`src/rtl/rv32_pkg.sv`:
```
// Shared RV32 fetch-stage types and constants.
// Imported by pc_next_calc and fetch_unit.
package rv32_pkg;

    typedef enum logic [1:0] {
        FETCH = 2'd0,
        HOLD  = 2'd1,
        TRAP  = 2'd2
    } fetch_state_t;

    localparam logic [31:0] NOP_INSTR        = 32'h0000_0013;
    localparam logic [31:0] DEFAULT_RESET_PC = 32'h0000_0000;

    localparam logic [6:0]  OP_LOAD   = 7'b0000011;
    localparam logic [6:0]  OP_STORE  = 7'b0100011;
    localparam logic [6:0]  OP_BRANCH = 7'b1100011;

endpackage

```
`src/rtl/pc_next_calc.sv`:
```
// Combinational next-PC: sequential PC+4 or branch target InstrPC+ImmExt (modulo 2^XLEN).
// Flags a target whose low two bits are nonzero.
module pc_next_calc
    import rv32_pkg::*;
#(
    parameter int XLEN = 32
) (
    input  logic [XLEN-1:0] InstrPC,
    input  logic [XLEN-1:0] ImmExt,
    input  logic            BranchTaken,
    output logic [XLEN-1:0] NextPC,
    output logic            Misaligned
);

    assign NextPC     = BranchTaken ? (InstrPC + ImmExt) : (InstrPC + XLEN'(4));
    assign Misaligned = |NextPC[1:0];

endmodule

```
`src/rtl/fetch_unit.sv`:
```
// Instruction-fetch stage: PC register, imem valid/ready request, hold-until-accept output.
// Optional FETCH_MISALIGN_TRAP_EN adds TrapMisaligned and a sticky TRAP state.
module fetch_unit
    import rv32_pkg::*;
#(
    parameter int              XLEN     = 32,
    parameter logic [XLEN-1:0] RESET_PC = DEFAULT_RESET_PC
) (
    input  logic            clk,
    input  logic            rst_n,
    output logic            ImemReq,
    output logic [XLEN-1:0] ImemAddr,
    input  logic            ImemValid,
    input  logic [XLEN-1:0] ImemRdata,
    output logic [XLEN-1:0] Instruction,
    output logic [XLEN-1:0] InstrPC,
    output logic            InstrValid,
    input  logic            DecodeReady,
    input  logic            BranchTaken,
    input  logic [XLEN-1:0] ImmExt
`ifdef FETCH_MISALIGN_TRAP_EN
    ,
    output logic            TrapMisaligned
`endif
);

    fetch_state_t    state_q, state_d;
    logic [XLEN-1:0] pc_q, pc_d;
    logic [XLEN-1:0] instr_q, instr_d;
    logic [XLEN-1:0] ipc_q, ipc_d;
    logic            started_q;
    logic [XLEN-1:0] next_pc;
    logic            misaligned;

    pc_next_calc #(.XLEN(XLEN)) u_pc_next_calc (
        .InstrPC     (ipc_q),
        .ImmExt      (ImmExt),
        .BranchTaken (BranchTaken),
        .NextPC      (next_pc),
        .Misaligned  (misaligned)
    );

    // Keeps ImemReq low while in reset and for the release cycle, so the first
    // request appears one clock after rst_n deasserts.
    always_ff @(posedge clk or negedge rst_n) begin
        if (!rst_n) begin
            started_q <= 1'b0;
        end else begin
            started_q <= 1'b1;
        end
    end

    // NOTE: non-blocking assignments for every register so all state updates
    // see the pre-edge values regardless of statement order.
    always_ff @(posedge clk or negedge rst_n) begin
        if (!rst_n) begin
            state_q <= FETCH;
            pc_q    <= RESET_PC;
            instr_q <= NOP_INSTR;
            ipc_q   <= RESET_PC;
        end else begin
            state_q <= state_d;
            pc_q    <= pc_d;
            instr_q <= instr_d;
            ipc_q   <= ipc_d;
        end
    end

    // NOTE: every variable gets a hold default first, so no path through the
    // case can leave one unassigned and infer a latch.
    always_comb begin
        state_d = state_q;
        pc_d    = pc_q;
        instr_d = instr_q;
        ipc_d   = ipc_q;
        case (state_q)
            FETCH: begin
                if (ImemReq && ImemValid) begin
                    instr_d = ImemRdata;
                    ipc_d   = pc_q;
                    state_d = HOLD;
                end
            end
            HOLD: begin
                if (DecodeReady) begin
`ifdef FETCH_MISALIGN_TRAP_EN
                    pc_d    = next_pc;
                    state_d = misaligned ? TRAP : FETCH;
`else
                    pc_d    = misaligned ? {next_pc[XLEN-1:2], 2'b00} : next_pc;
                    state_d = FETCH;
`endif
                end
            end
`ifdef FETCH_MISALIGN_TRAP_EN
            TRAP: begin
                state_d = TRAP;
            end
`endif
            default: begin
                state_d = FETCH;
            end
        endcase
    end

    assign ImemReq     = started_q && (state_q == FETCH);
    assign ImemAddr    = pc_q;
    assign Instruction = instr_q;
    assign InstrPC     = ipc_q;
    assign InstrValid  = (state_q == HOLD);
`ifdef FETCH_MISALIGN_TRAP_EN
    assign TrapMisaligned = (state_q == TRAP);
`endif

endmodule

```
`config.mk`:
```
export PLATFORM = ihp-sg13g2
export DESIGN_NAME = fetch_unit
export DESIGN_NICKNAME = d
export VERILOG_FILES = /design/src/rtl/rv32_pkg.sv /design/src/rtl/pc_next_calc.sv /design/src/rtl/fetch_unit.sv
export SDC_FILE = /design/constraint.sdc
export NUM_CORES = 1
export LEC_CHECK = 0
export ABC_AREA = 0
export BUFFER_PORTS_ARGS = -buffer_cell sg13g2_buf_2
export CAP_MARGIN = 20
export CORE_UTILIZATION = 36
export DETAILED_ROUTE_END_ITERATION = 8
export HOLD_SLACK_MARGIN = 0.06
export PLACE_DENSITY_LB_ADDON = 0.2
export SYNTH_ARGS = -nofsm -noshare
export SYNTH_HDL_FRONTEND = slang
export SYNTH_SLANG_ARGS = --single-unit
```
`constraint.sdc`:
```
create_clock -name clk -period 4.4 [get_ports clk]
set_clock_uncertainty 0.1 [all_clocks]
set_input_delay 0.44 -clock clk [delete_from_list [all_inputs] [get_ports clk]]
set_output_delay 0.44 -clock clk [all_outputs]
set_load 0.03 [all_outputs]
```
==> summary.txt, run 1 <==
Area growth syn-to-layout -> 16.8%
Yosys cell types -> 39
first-pass GRT wire length -> 38000 µm
Antenna Nets Post-Route -> 0
fin util -> 42.6%
dpl cell area -> 12200 µm²
maxcap violations -> 0
Core Box Area -> 30500 µm²
CP Buf/Inv Count -> 1
non-filler instance count after layout -> 864
1st-iter DRT viols -> 313
power density cells -> 313 nW/µm²
Final nets -> 933
Design Area, Final -> 13000 µm²
Setup CP Type -> register to register
most used cell, CP -> nand4_1
Metal4 Track Usage GR -> 0.0399%
via count -> 5194
number of synthesized register bits -> 94
Metal3 GRT Util -> 11.6%
post-synthesis instance area -> 11100 µm²
Post-Place Worst Slack -> 1560 ps
CTS sink cnt -> 94
CTS Buf Count -> 17
Crit path largest cell delay -> 260 ps
Peak supply drop -> 3.83 mV
Die Ht -> 211 µm
placed instance count -> 845
max-fanout violation count -> 1
crit end category -> register
Most Crowded Layer GR -> Metal2
diode count -> 0
crit-path leading delay family -> simple AND/OR/NAND/NOR gates
endpoints failing setup -> 0
Root Driver -> buf_8
HP Class -> register to register
Synthesis Warnings -> 1
total gr overflow -> 0
drt pass-1 iters -> 4
Metal2 Track Usage GR -> 18.8%
ratio of cells with drive above 1 in the final layout -> 21.9%
worst-path cell with the longest stage delay -> nand4_1
min cycle time layout -> 2540 ps
# DRC -> 0
post-synthesis sequential area ratio -> 41.4%
Design Power -> 4.07 mW
Vias/cell -> 6.01
RSZ-0062 raised after global routing -> false
leak pwr -> 1160 nW
Slew @ Worst Pin -> 346 ps
wire per inst -> 28.2 µm
Post-synth top flop -> dfrbpq_1
largest net degree at the start of global routing -> 17
Setup Buffers After CTS -> 0
Avg Synthesized Cell Area -> 16.3 µm²
Max Clock Freq -> 393 MHz
Cell Rows -> 46
Worst Path Required -> 4470 ps
clock buffer depth -> 2
io pins -> 167
n_taps -> 0
TritonCTS clock tree -> done
Clock Latency Late Sink -> 300 ps
DIE WIDTH -> 211 µm
outcome -> finished, violations left
Final Hold Vio Count -> 0
Fillers -> 1924
clock slew at reported path FFs -> 30 ps
setup_tns -> 0 ps
Mapped Cells -> 684
setup ws final -> 1860 ps
H-tree Lvls -> 4
post-cts resize count -> 0
Overall Global Routing Usage -> 7.42%
Placer Congestion -> 0.531
CP Max Fanout -> 6
die footprint -> 44400 µm²
hpwl dp -> 19600 µm
Final Max Slew Viols -> 0
CP startpoint kind -> register
port bufs -> 160
Starting Density -> 36.5%
Post-Route WL -> 24300 µm
CTS hold repair buffers -> 0
initial antenna violation count -> 0
violations in the final reports -> fanout limit
vias in the first global route -> 5516
period utilization -> 57.8%
hold_ws -> 184 ps
crit path cell chain -> buf_1 > and4_2 > and3_1 > nand4_1 > nor4_2 > and4_1 > nand4_1 > nor3_2 > nand2b_2 > o21ai_1 > a221oi_1 > a21oi_1
Slew headroom -> 86.2%
WP data arrival -> 2610 ps
area by class of cell:
class	count	area [µm²]	share of cell area, %
Multi-Input combinational cell	491	5500	42.3
Sequential cell	94	4600	35.5
Timing Repair Buffer	223	1910	14.7
Clock buffer	17	749	5.77
Inverter	32	174	1.34
Tie cell	5	36.3	0.280
Clock inverter	2	10.9	0.0839
flip-flops by register name, summed over array words and instances (netlist names):
| signal | count |
|---|---|
| ImemAddr | 30 |
| state_q | 1 |
| started_q | 1 |
| Instruction | 32 |
| InstrPC | 30 |
routing by layer:
layer / wire, µm / part of all wire [%]
Metal2: 13400 / 55
Metal3: 10600 / 43
Metal4: 340 / 1.4
Metal5: 0 / 0
tightest hold or removal path, delay by kind of cell (launching register included):
| family | cells | cell delay, ps |
|---|---|---|
| AND/OR/NAND/NOR | 1 | 40 |
| AO/OA/AOI/OAI | 1 | 40 |
| flip-flops | 1 | 170 |
synthesized netlist by cell type, types with 8 or more instances:
master / n / area [µm²]
xor2_1: 19 / 276
mux2_1: 64 / 1160
o21ai_1: 60 / 544
buf_8: 11 / 259
nand4_1: 15 / 163
nand2_1: 67 / 486
and2_1: 12 / 109
nand2b_1: 10 / 90.7
a21oi_1: 47 / 426
or2_1: 11 / 99.8
nor2_1: 32 / 232
buf_4: 10 / 145
nor3_1: 8 / 72.6
a21o_1: 14 / 178
xnor2_1: 26 / 377
and3_1: 15 / 191
buf_1: 29 / 210
nor4_1: 9 / 98.0
nand3_1: 25 / 227
a22oi_1: 11 / 119
dfrbpq_1: 94 / 4600
buf_2: 13 / 118
a221oi_1: 12 / 174
inv_1: 32 / 174
cell usage in the layout, fill, tap and decap left out, types with 3 or more instances in the layout:
cell type	n
nor2_1	32
nor4_1	9
o21ai_1	60
buf_1	63
or2_1	11
and2_1	12
a221oi_1	12
inv_1	34
mux2_1	64
buf_16	16
tielo	4
nor3_2	4
a21oi_1	47
nand2_1	67
and3_1	15
a21o_1	14
buf_2	160
nor4_2	3
nand3b_1	3
a22oi_1	11
nand3_1	25
xor2_1	19
nor3_1	8
or3_1	6
nor2b_1	7
xnor2_1	26
and4_1	5
dfrbpq_1	94
nand2b_1	10
nand4_1	15
final timing paths:
check,startpoint,to,slack [ps],cells after the start
max in group asynchronous,rst_n,ImemAddr[22],2860,6
min in group asynchronous,rst_n,Instruction[15],260,1
min reg2reg,Instruction[1],Instruction[1],180,2
max,InstrPC[4],ImemAddr[31],1860,12
min,Instruction[1],Instruction[1],180,2
max reg2reg,InstrPC[4],ImemAddr[31],1860,12
kinds of logic after synthesis:
| family | share of synthesized area [%] |
|---|---|
| other | 0.131 |
| AO/OA/AOI/OAI | 13.1 |
| buffers and inverters | 8.98 |
| flip-flops | 41.4 |
| XOR/XNOR | 5.88 |
| AND/OR/NAND/NOR | 19.9 |
| multiplexers | 10.6 |
report_power, final:
part	internal, mW	switching (mW)	total, mW
clock	0.545	0.267	0.814
sequential	1.59	0.187	1.77
combinational	0.602	0.879	1.48
total	2.74	1.33	4.07
Power figures use the tool's default switching activity.
==> run 2, diff against run 1 <==
- ABC_AREA: 0 -> 1
- clock period: 4.4 -> 2.5 ns (I/O delays scaled with it)
==> summary.txt, run 2 <==
wire per inst -> 22.2 µm
total gr overflow -> 0
dpl cell area -> 12100 µm²
io pins -> 167
Antenna Nets Post-Route -> 0
Crit path largest cell delay -> 190 ps
share of the synthesized area in the top cell type -> 46.5%
vias in the first global route -> 6406
clock buffer depth -> 2
Design Power -> 6.93 mW
crit-path leading delay family -> simple AND/OR/NAND/NOR gates
post-synthesis simple-gate area fraction -> 24.4%
Overall Global Routing Usage -> 9.01%
Net Sw Frac -> 31.6%
most instantiated cells after synthesis -> nand2_1, inv_1, dfrbpq_1
post-synthesis sequential area ratio -> 46.5%
HP Class -> input port to asynchronous set/reset pin
# DRC -> 0
Peak supply drop -> 9.93 mV
Avg Synthesized Cell Area -> 14.0 µm²
Final Max Slew Viols -> 0
n_taps -> 0
port bufs -> 160
Design Area, Final -> 14600 µm²
violations in the final reports -> fanout limit, setup timing
Die Ht -> 201 µm
fin util -> 54.5%
period utilization -> 112%
CTS sink cnt -> 94
WP data arrival -> 2890 ps
hold_ws -> 80.8 ps
Vias/cell -> 5.14
RSZ-0062 raised after global routing -> true
first-pass GRT wire length -> 41700 µm
Clock Latency Late Sink -> 300 ps
Gate power share -> 36.8%
CP startpoint kind -> register
Mapped Cells -> 708
max-fanout violation count -> 1
NetSw -> 2.19 mW
Worst Path Required -> 2590 ps
CTS Buf Count -> 17
power density cells -> 473 nW/µm²
largest family of logic cells by synthesized area -> simple AND/OR/NAND/NOR gates
worst-path cell with the longest stage delay -> dfrbpq_2
number of flip-flops in the largest register -> 32
DIE WIDTH -> 201 µm
Yosys cell types -> 29
Slew @ Worst Pin -> 233 ps
Cell Rows -> 43
most used cell, CP -> nand2_2
Area growth syn-to-layout -> 47.8%
Synth area leaders -> dfrbpq_1, nand2_1, inv_1
clock share of power -> 21.9%
commonest non-fill, non-tap cell in the layout -> buf_1
post-synthesis instance area -> 9900 µm²
H-tree Lvls -> 4
ratio of cells with drive above 1 in the final layout -> 22.1%
placed instance count -> 979
Max Clock Freq -> 357 MHz
leading area contributor after synthesis -> dfrbpq_1
sequential fraction of design power -> 41.4%
maxcap violations -> 0
TritonCTS clock tree -> done
leak pwr -> 852 nW
min cycle time layout -> 2800 ps
diode count -> 0
CP Max Fanout -> 3
outcome -> finished, violations left
crit end category -> register
endpoints failing setup -> 10
Post-Place Worst Slack -> -329 ps
drt pass-1 iters -> 4
XOR/XNOR share of the synthesized area -> 1.61%
clock slew at reported path FFs -> 30 ps
most frequent cells in the layout -> buf_1, buf_2, nand2_1
number of synthesized register bits -> 94
initial antenna violation count -> 0
mux share of post-synthesis cell area -> 5.68%
Root Driver -> buf_8
Post-synth top flop -> dfrbpq_1
hpwl dp -> 18300 µm
Compound-Gate Fraction of Synth Area -> 13.0%
most common cell in the netlist -> nand2_1
Final Hold Vio Count -> 0
Core Box Area -> 26800 µm²
via count -> 6034
setup_tns -> -1940 ps
Synthesis Warnings -> 1
Setup CP Type -> register to register
Int Power -> 4.74 mW
non-filler instance count after layout -> 1174
Starting Density -> 36.9%
setup ws final -> -301 ps
CP Buf/Inv Count -> 2
Post-Route WL -> 26100 µm
die footprint -> 40300 µm²
Placer Congestion -> 0.517
Slew headroom -> 90.7%
Final nets -> 1230
1st-iter DRT viols -> 235
largest net degree at the start of global routing -> 17
[run 2: power groups by stage]
stage | clock network [mW] | logic [mW] | registers [mW]
after global routing | 1.60 | 2.83 | 2.91
final | 1.52 | 2.55 | 2.86
after CTS | 1.54 | 2.55 | 2.87
after detailed placement | 0 | 2.09 | 2.88
after global placement | 0 | 2.09 | 2.87
after floorplan | 0 | 0.880 | 3.27
[run 2: worst paths after layout]
path	startpoint	to	slack, ps	cells after the start
min	rst_n	ImemAddr[19]	80	1
min in group clk	Instruction[1]	Instruction[1]	190	2
max reg2reg	InstrPC[4]	ImemAddr[31]	-300	36
max in group asynchronous	rst_n	Instruction[11]	1500	4
min reg2reg	Instruction[1]	Instruction[1]	190	2
max	InstrPC[4]	ImemAddr[31]	-300	36
[run 2: cell type report]
class                   count  area (µm²)
clock buffers              30         844
clock inverters             2        10.9
fillers                  1580       12200
inverters                 116         640
multi-input cells         469        4540
flip-flops and latches     94        4610
tie cells                   5        36.3
repair buffers            458        3950
[run 2: kinds of logic (layout without fill, tap and decap cells)]
| family | count (synthesis) | count (layout) |
|---|---|---|
| compound gates | 135 | 135 |
| simple gates | 292 | 292 |
| buf+inv | 143 | 606 |
| xor+xnor | 11 | 11 |
| flops | 94 | 94 |
| mux | 31 | 31 |
| other cells | 2 | 5 |
[run 2: timing repair]
action                                  4_1_cts  5_1_grt
hold buffers                                 33        0
cloned                                        0        0
hold endpoints to repair                     33        0
gates resized for setup                      17       25
setup buffers                               176       26
endpoints found under the setup margin        6       16
pin swaps                                    13       28
[run 2: metal layers]
layer   routed length [µm]  share of wire [%]  vias to the layer above  GRT usage [%]
Metal1                   -                  -                     3258              -
Metal2               13300                 51                     2655           21.5
Metal3               11900                 46                      117           14.6
Metal4                 835                3.2                        4          0.619
Metal5                  13              0.050                        -              0
==> run 3, diff against run 2 <==
- ABC_AREA: 1 -> 0
==> summary.txt, run 3 (synthesis gave the netlist of run 1 again) <==
number of flip-flops in the largest register -> 32
HP Class -> input port to register
r2r setup slk -> 250 ps
n_taps -> 0
commonest non-fill, non-tap cell in the layout -> buf_2
total gr overflow -> 0
CTS sink cnt -> 94
clock slew at reported path FFs -> 30 ps
clock buffer depth -> 2
violations in the final reports -> fanout limit
Setup CP Type -> register to register
CP Max Fanout -> 5
hold_ws -> 109 ps
CP Buf/Inv Count -> 1
Peak supply drop -> 6.70 mV
max-fanout violation count -> 1
WP depth -> 12
leak pwr -> 1130 nW
# DRC -> 0
Max Clock Freq -> 445 MHz
Slew headroom -> 89.0%
TritonCTS clock tree -> done
most used cell, CP -> nand4_1
crit end category -> register
maxcap violations -> 0
Placer Congestion -> 0.523
CTS Buf Count -> 17
power density cells -> 530 nW/µm²
Starting Density -> 36.5%
Root Driver -> buf_8
post-route Metal2 wirelength -> 14000 µm
Vias/cell -> 5.97
drt pass-1 iters -> 4
RSZ-0062 raised after global routing -> false
hpwl dp -> 20100 µm
worst-path cell with the longest stage delay -> nand4_1
diode count -> 0
endpoints failing setup -> 0
min cycle time layout -> 2250 ps
Design Power -> 7.23 mW
Clock Latency Late Sink -> 300 ps
Final Hold Vio Count -> 0
Final nets -> 980
placed instance count -> 857
period utilization -> 89.9%
H-tree Lvls -> 4
largest net degree at the start of global routing -> 17
reg2reg path depth -> 12
Die Ht -> 211 µm
setup_tns -> 0 ps
Post-Route WL -> 25500 µm
DIE WIDTH -> 211 µm
initial antenna violation count -> 0
ratio of cells with drive above 1 in the final layout -> 21.5%
Fillers -> 1877
WP data arrival -> 2310 ps
via count -> 5442
routed wl Metal3 -> 11000 µm
outcome -> finished, violations left
Worst Path Required -> 2570 ps
Final Max Slew Viols -> 0
die footprint -> 44400 µm²
Slew @ Worst Pin -> 276 ps
Core Box Area -> 30500 µm²
Design Area, Final -> 13600 µm²
vias in the first global route -> 5680
1st-iter DRT viols -> 260
Overall Global Routing Usage -> 7.69%
port bufs -> 160
DR WL Metal4 -> 463 µm
most frequent cells in the layout -> buf_2, dfrbpq_1, buf_1
dpl cell area -> 12300 µm²
first-pass GRT wire length -> 39000 µm
crit-path leading delay family -> simple AND/OR/NAND/NOR gates
CP startpoint kind -> register
io pins -> 167
Antenna Nets Post-Route -> 0
hold-critical path depth -> 3
Cell Rows -> 46
wire per inst -> 28.0 µm
Area growth syn-to-layout -> 22.8%
non-filler instance count after layout -> 911
crit path cell chain -> and4_2 > and3_1 > nand4_1 > nor4_2 > and4_1 > nand4_1 > buf_4 > nor3_2 > nand2b_2 > o21ai_1 > a221oi_1 > a21oi_1
Crit path largest cell delay -> 240 ps
run 3: final timing paths:
kind                                       end            from
worst max-delay path              ImemAddr[31]      InstrPC[5]
worst max register to register    ImemAddr[31]      InstrPC[5]
worst min register to register  Instruction[1]  Instruction[1]
worst min-delay path              ImemAddr[30]     BranchTaken
max in group asynchronous         ImemAddr[19]           rst_n
min in group asynchronous          InstrPC[26]           rst_n
run 3: final cells by class:
type	count	area, µm²	area share [%]
Multi-Input combinational cell	491	5510	40.4
Sequential cell	94	4600	33.7
Clock buffer	17	749	5.49
Timing Repair Buffer	270	2570	18.8
Clock inverter	2	10.9	0.0798
Tie cell	5	36.3	0.266
Inverter	32	174	1.28
run 3: timing repair:
action	CTS	global route
hold endpoints to repair	33	0
setup endpoints to repair	0	3
resized for setup	0	1
hold buffers	33	0
setup buffers	0	2
run 3: metrics by stage:
step	util, %	setup WS [ps]
6_report	44.8	252
5_1_grt	44.8	31.3
4_1_cts	44.7	137
3_5_place_dp	40.4	104
3_3_place_gp	40.4	144
2_1_floorplan	-	323
run 3: report_power, final:
group | switching, mW | internal (mW)
clock network | 0.466 | 0.960
registers | 0.332 | 2.79
logic | 1.58 | 1.10
total | 2.37 | 4.86
run 3: tightest hold or removal path: cells and delay by family:
family,cells,cell delay [ps]
AO/OA/AOI/OAI,2,110
buffers and inverters,1,110
run 3: routing by layer:
| layer | share of wire [%] | up-vias | track usage (%) |
|---|---|---|---|
| Metal4 | 1.8 | 0 | 0 |
| Metal2 | 55 | 2470 | 19.4 |
| Metal5 | 0 | - | 0 |
| Metal1 | - | 2886 | - |
| Metal3 | 43 | 86 | 12.1 |
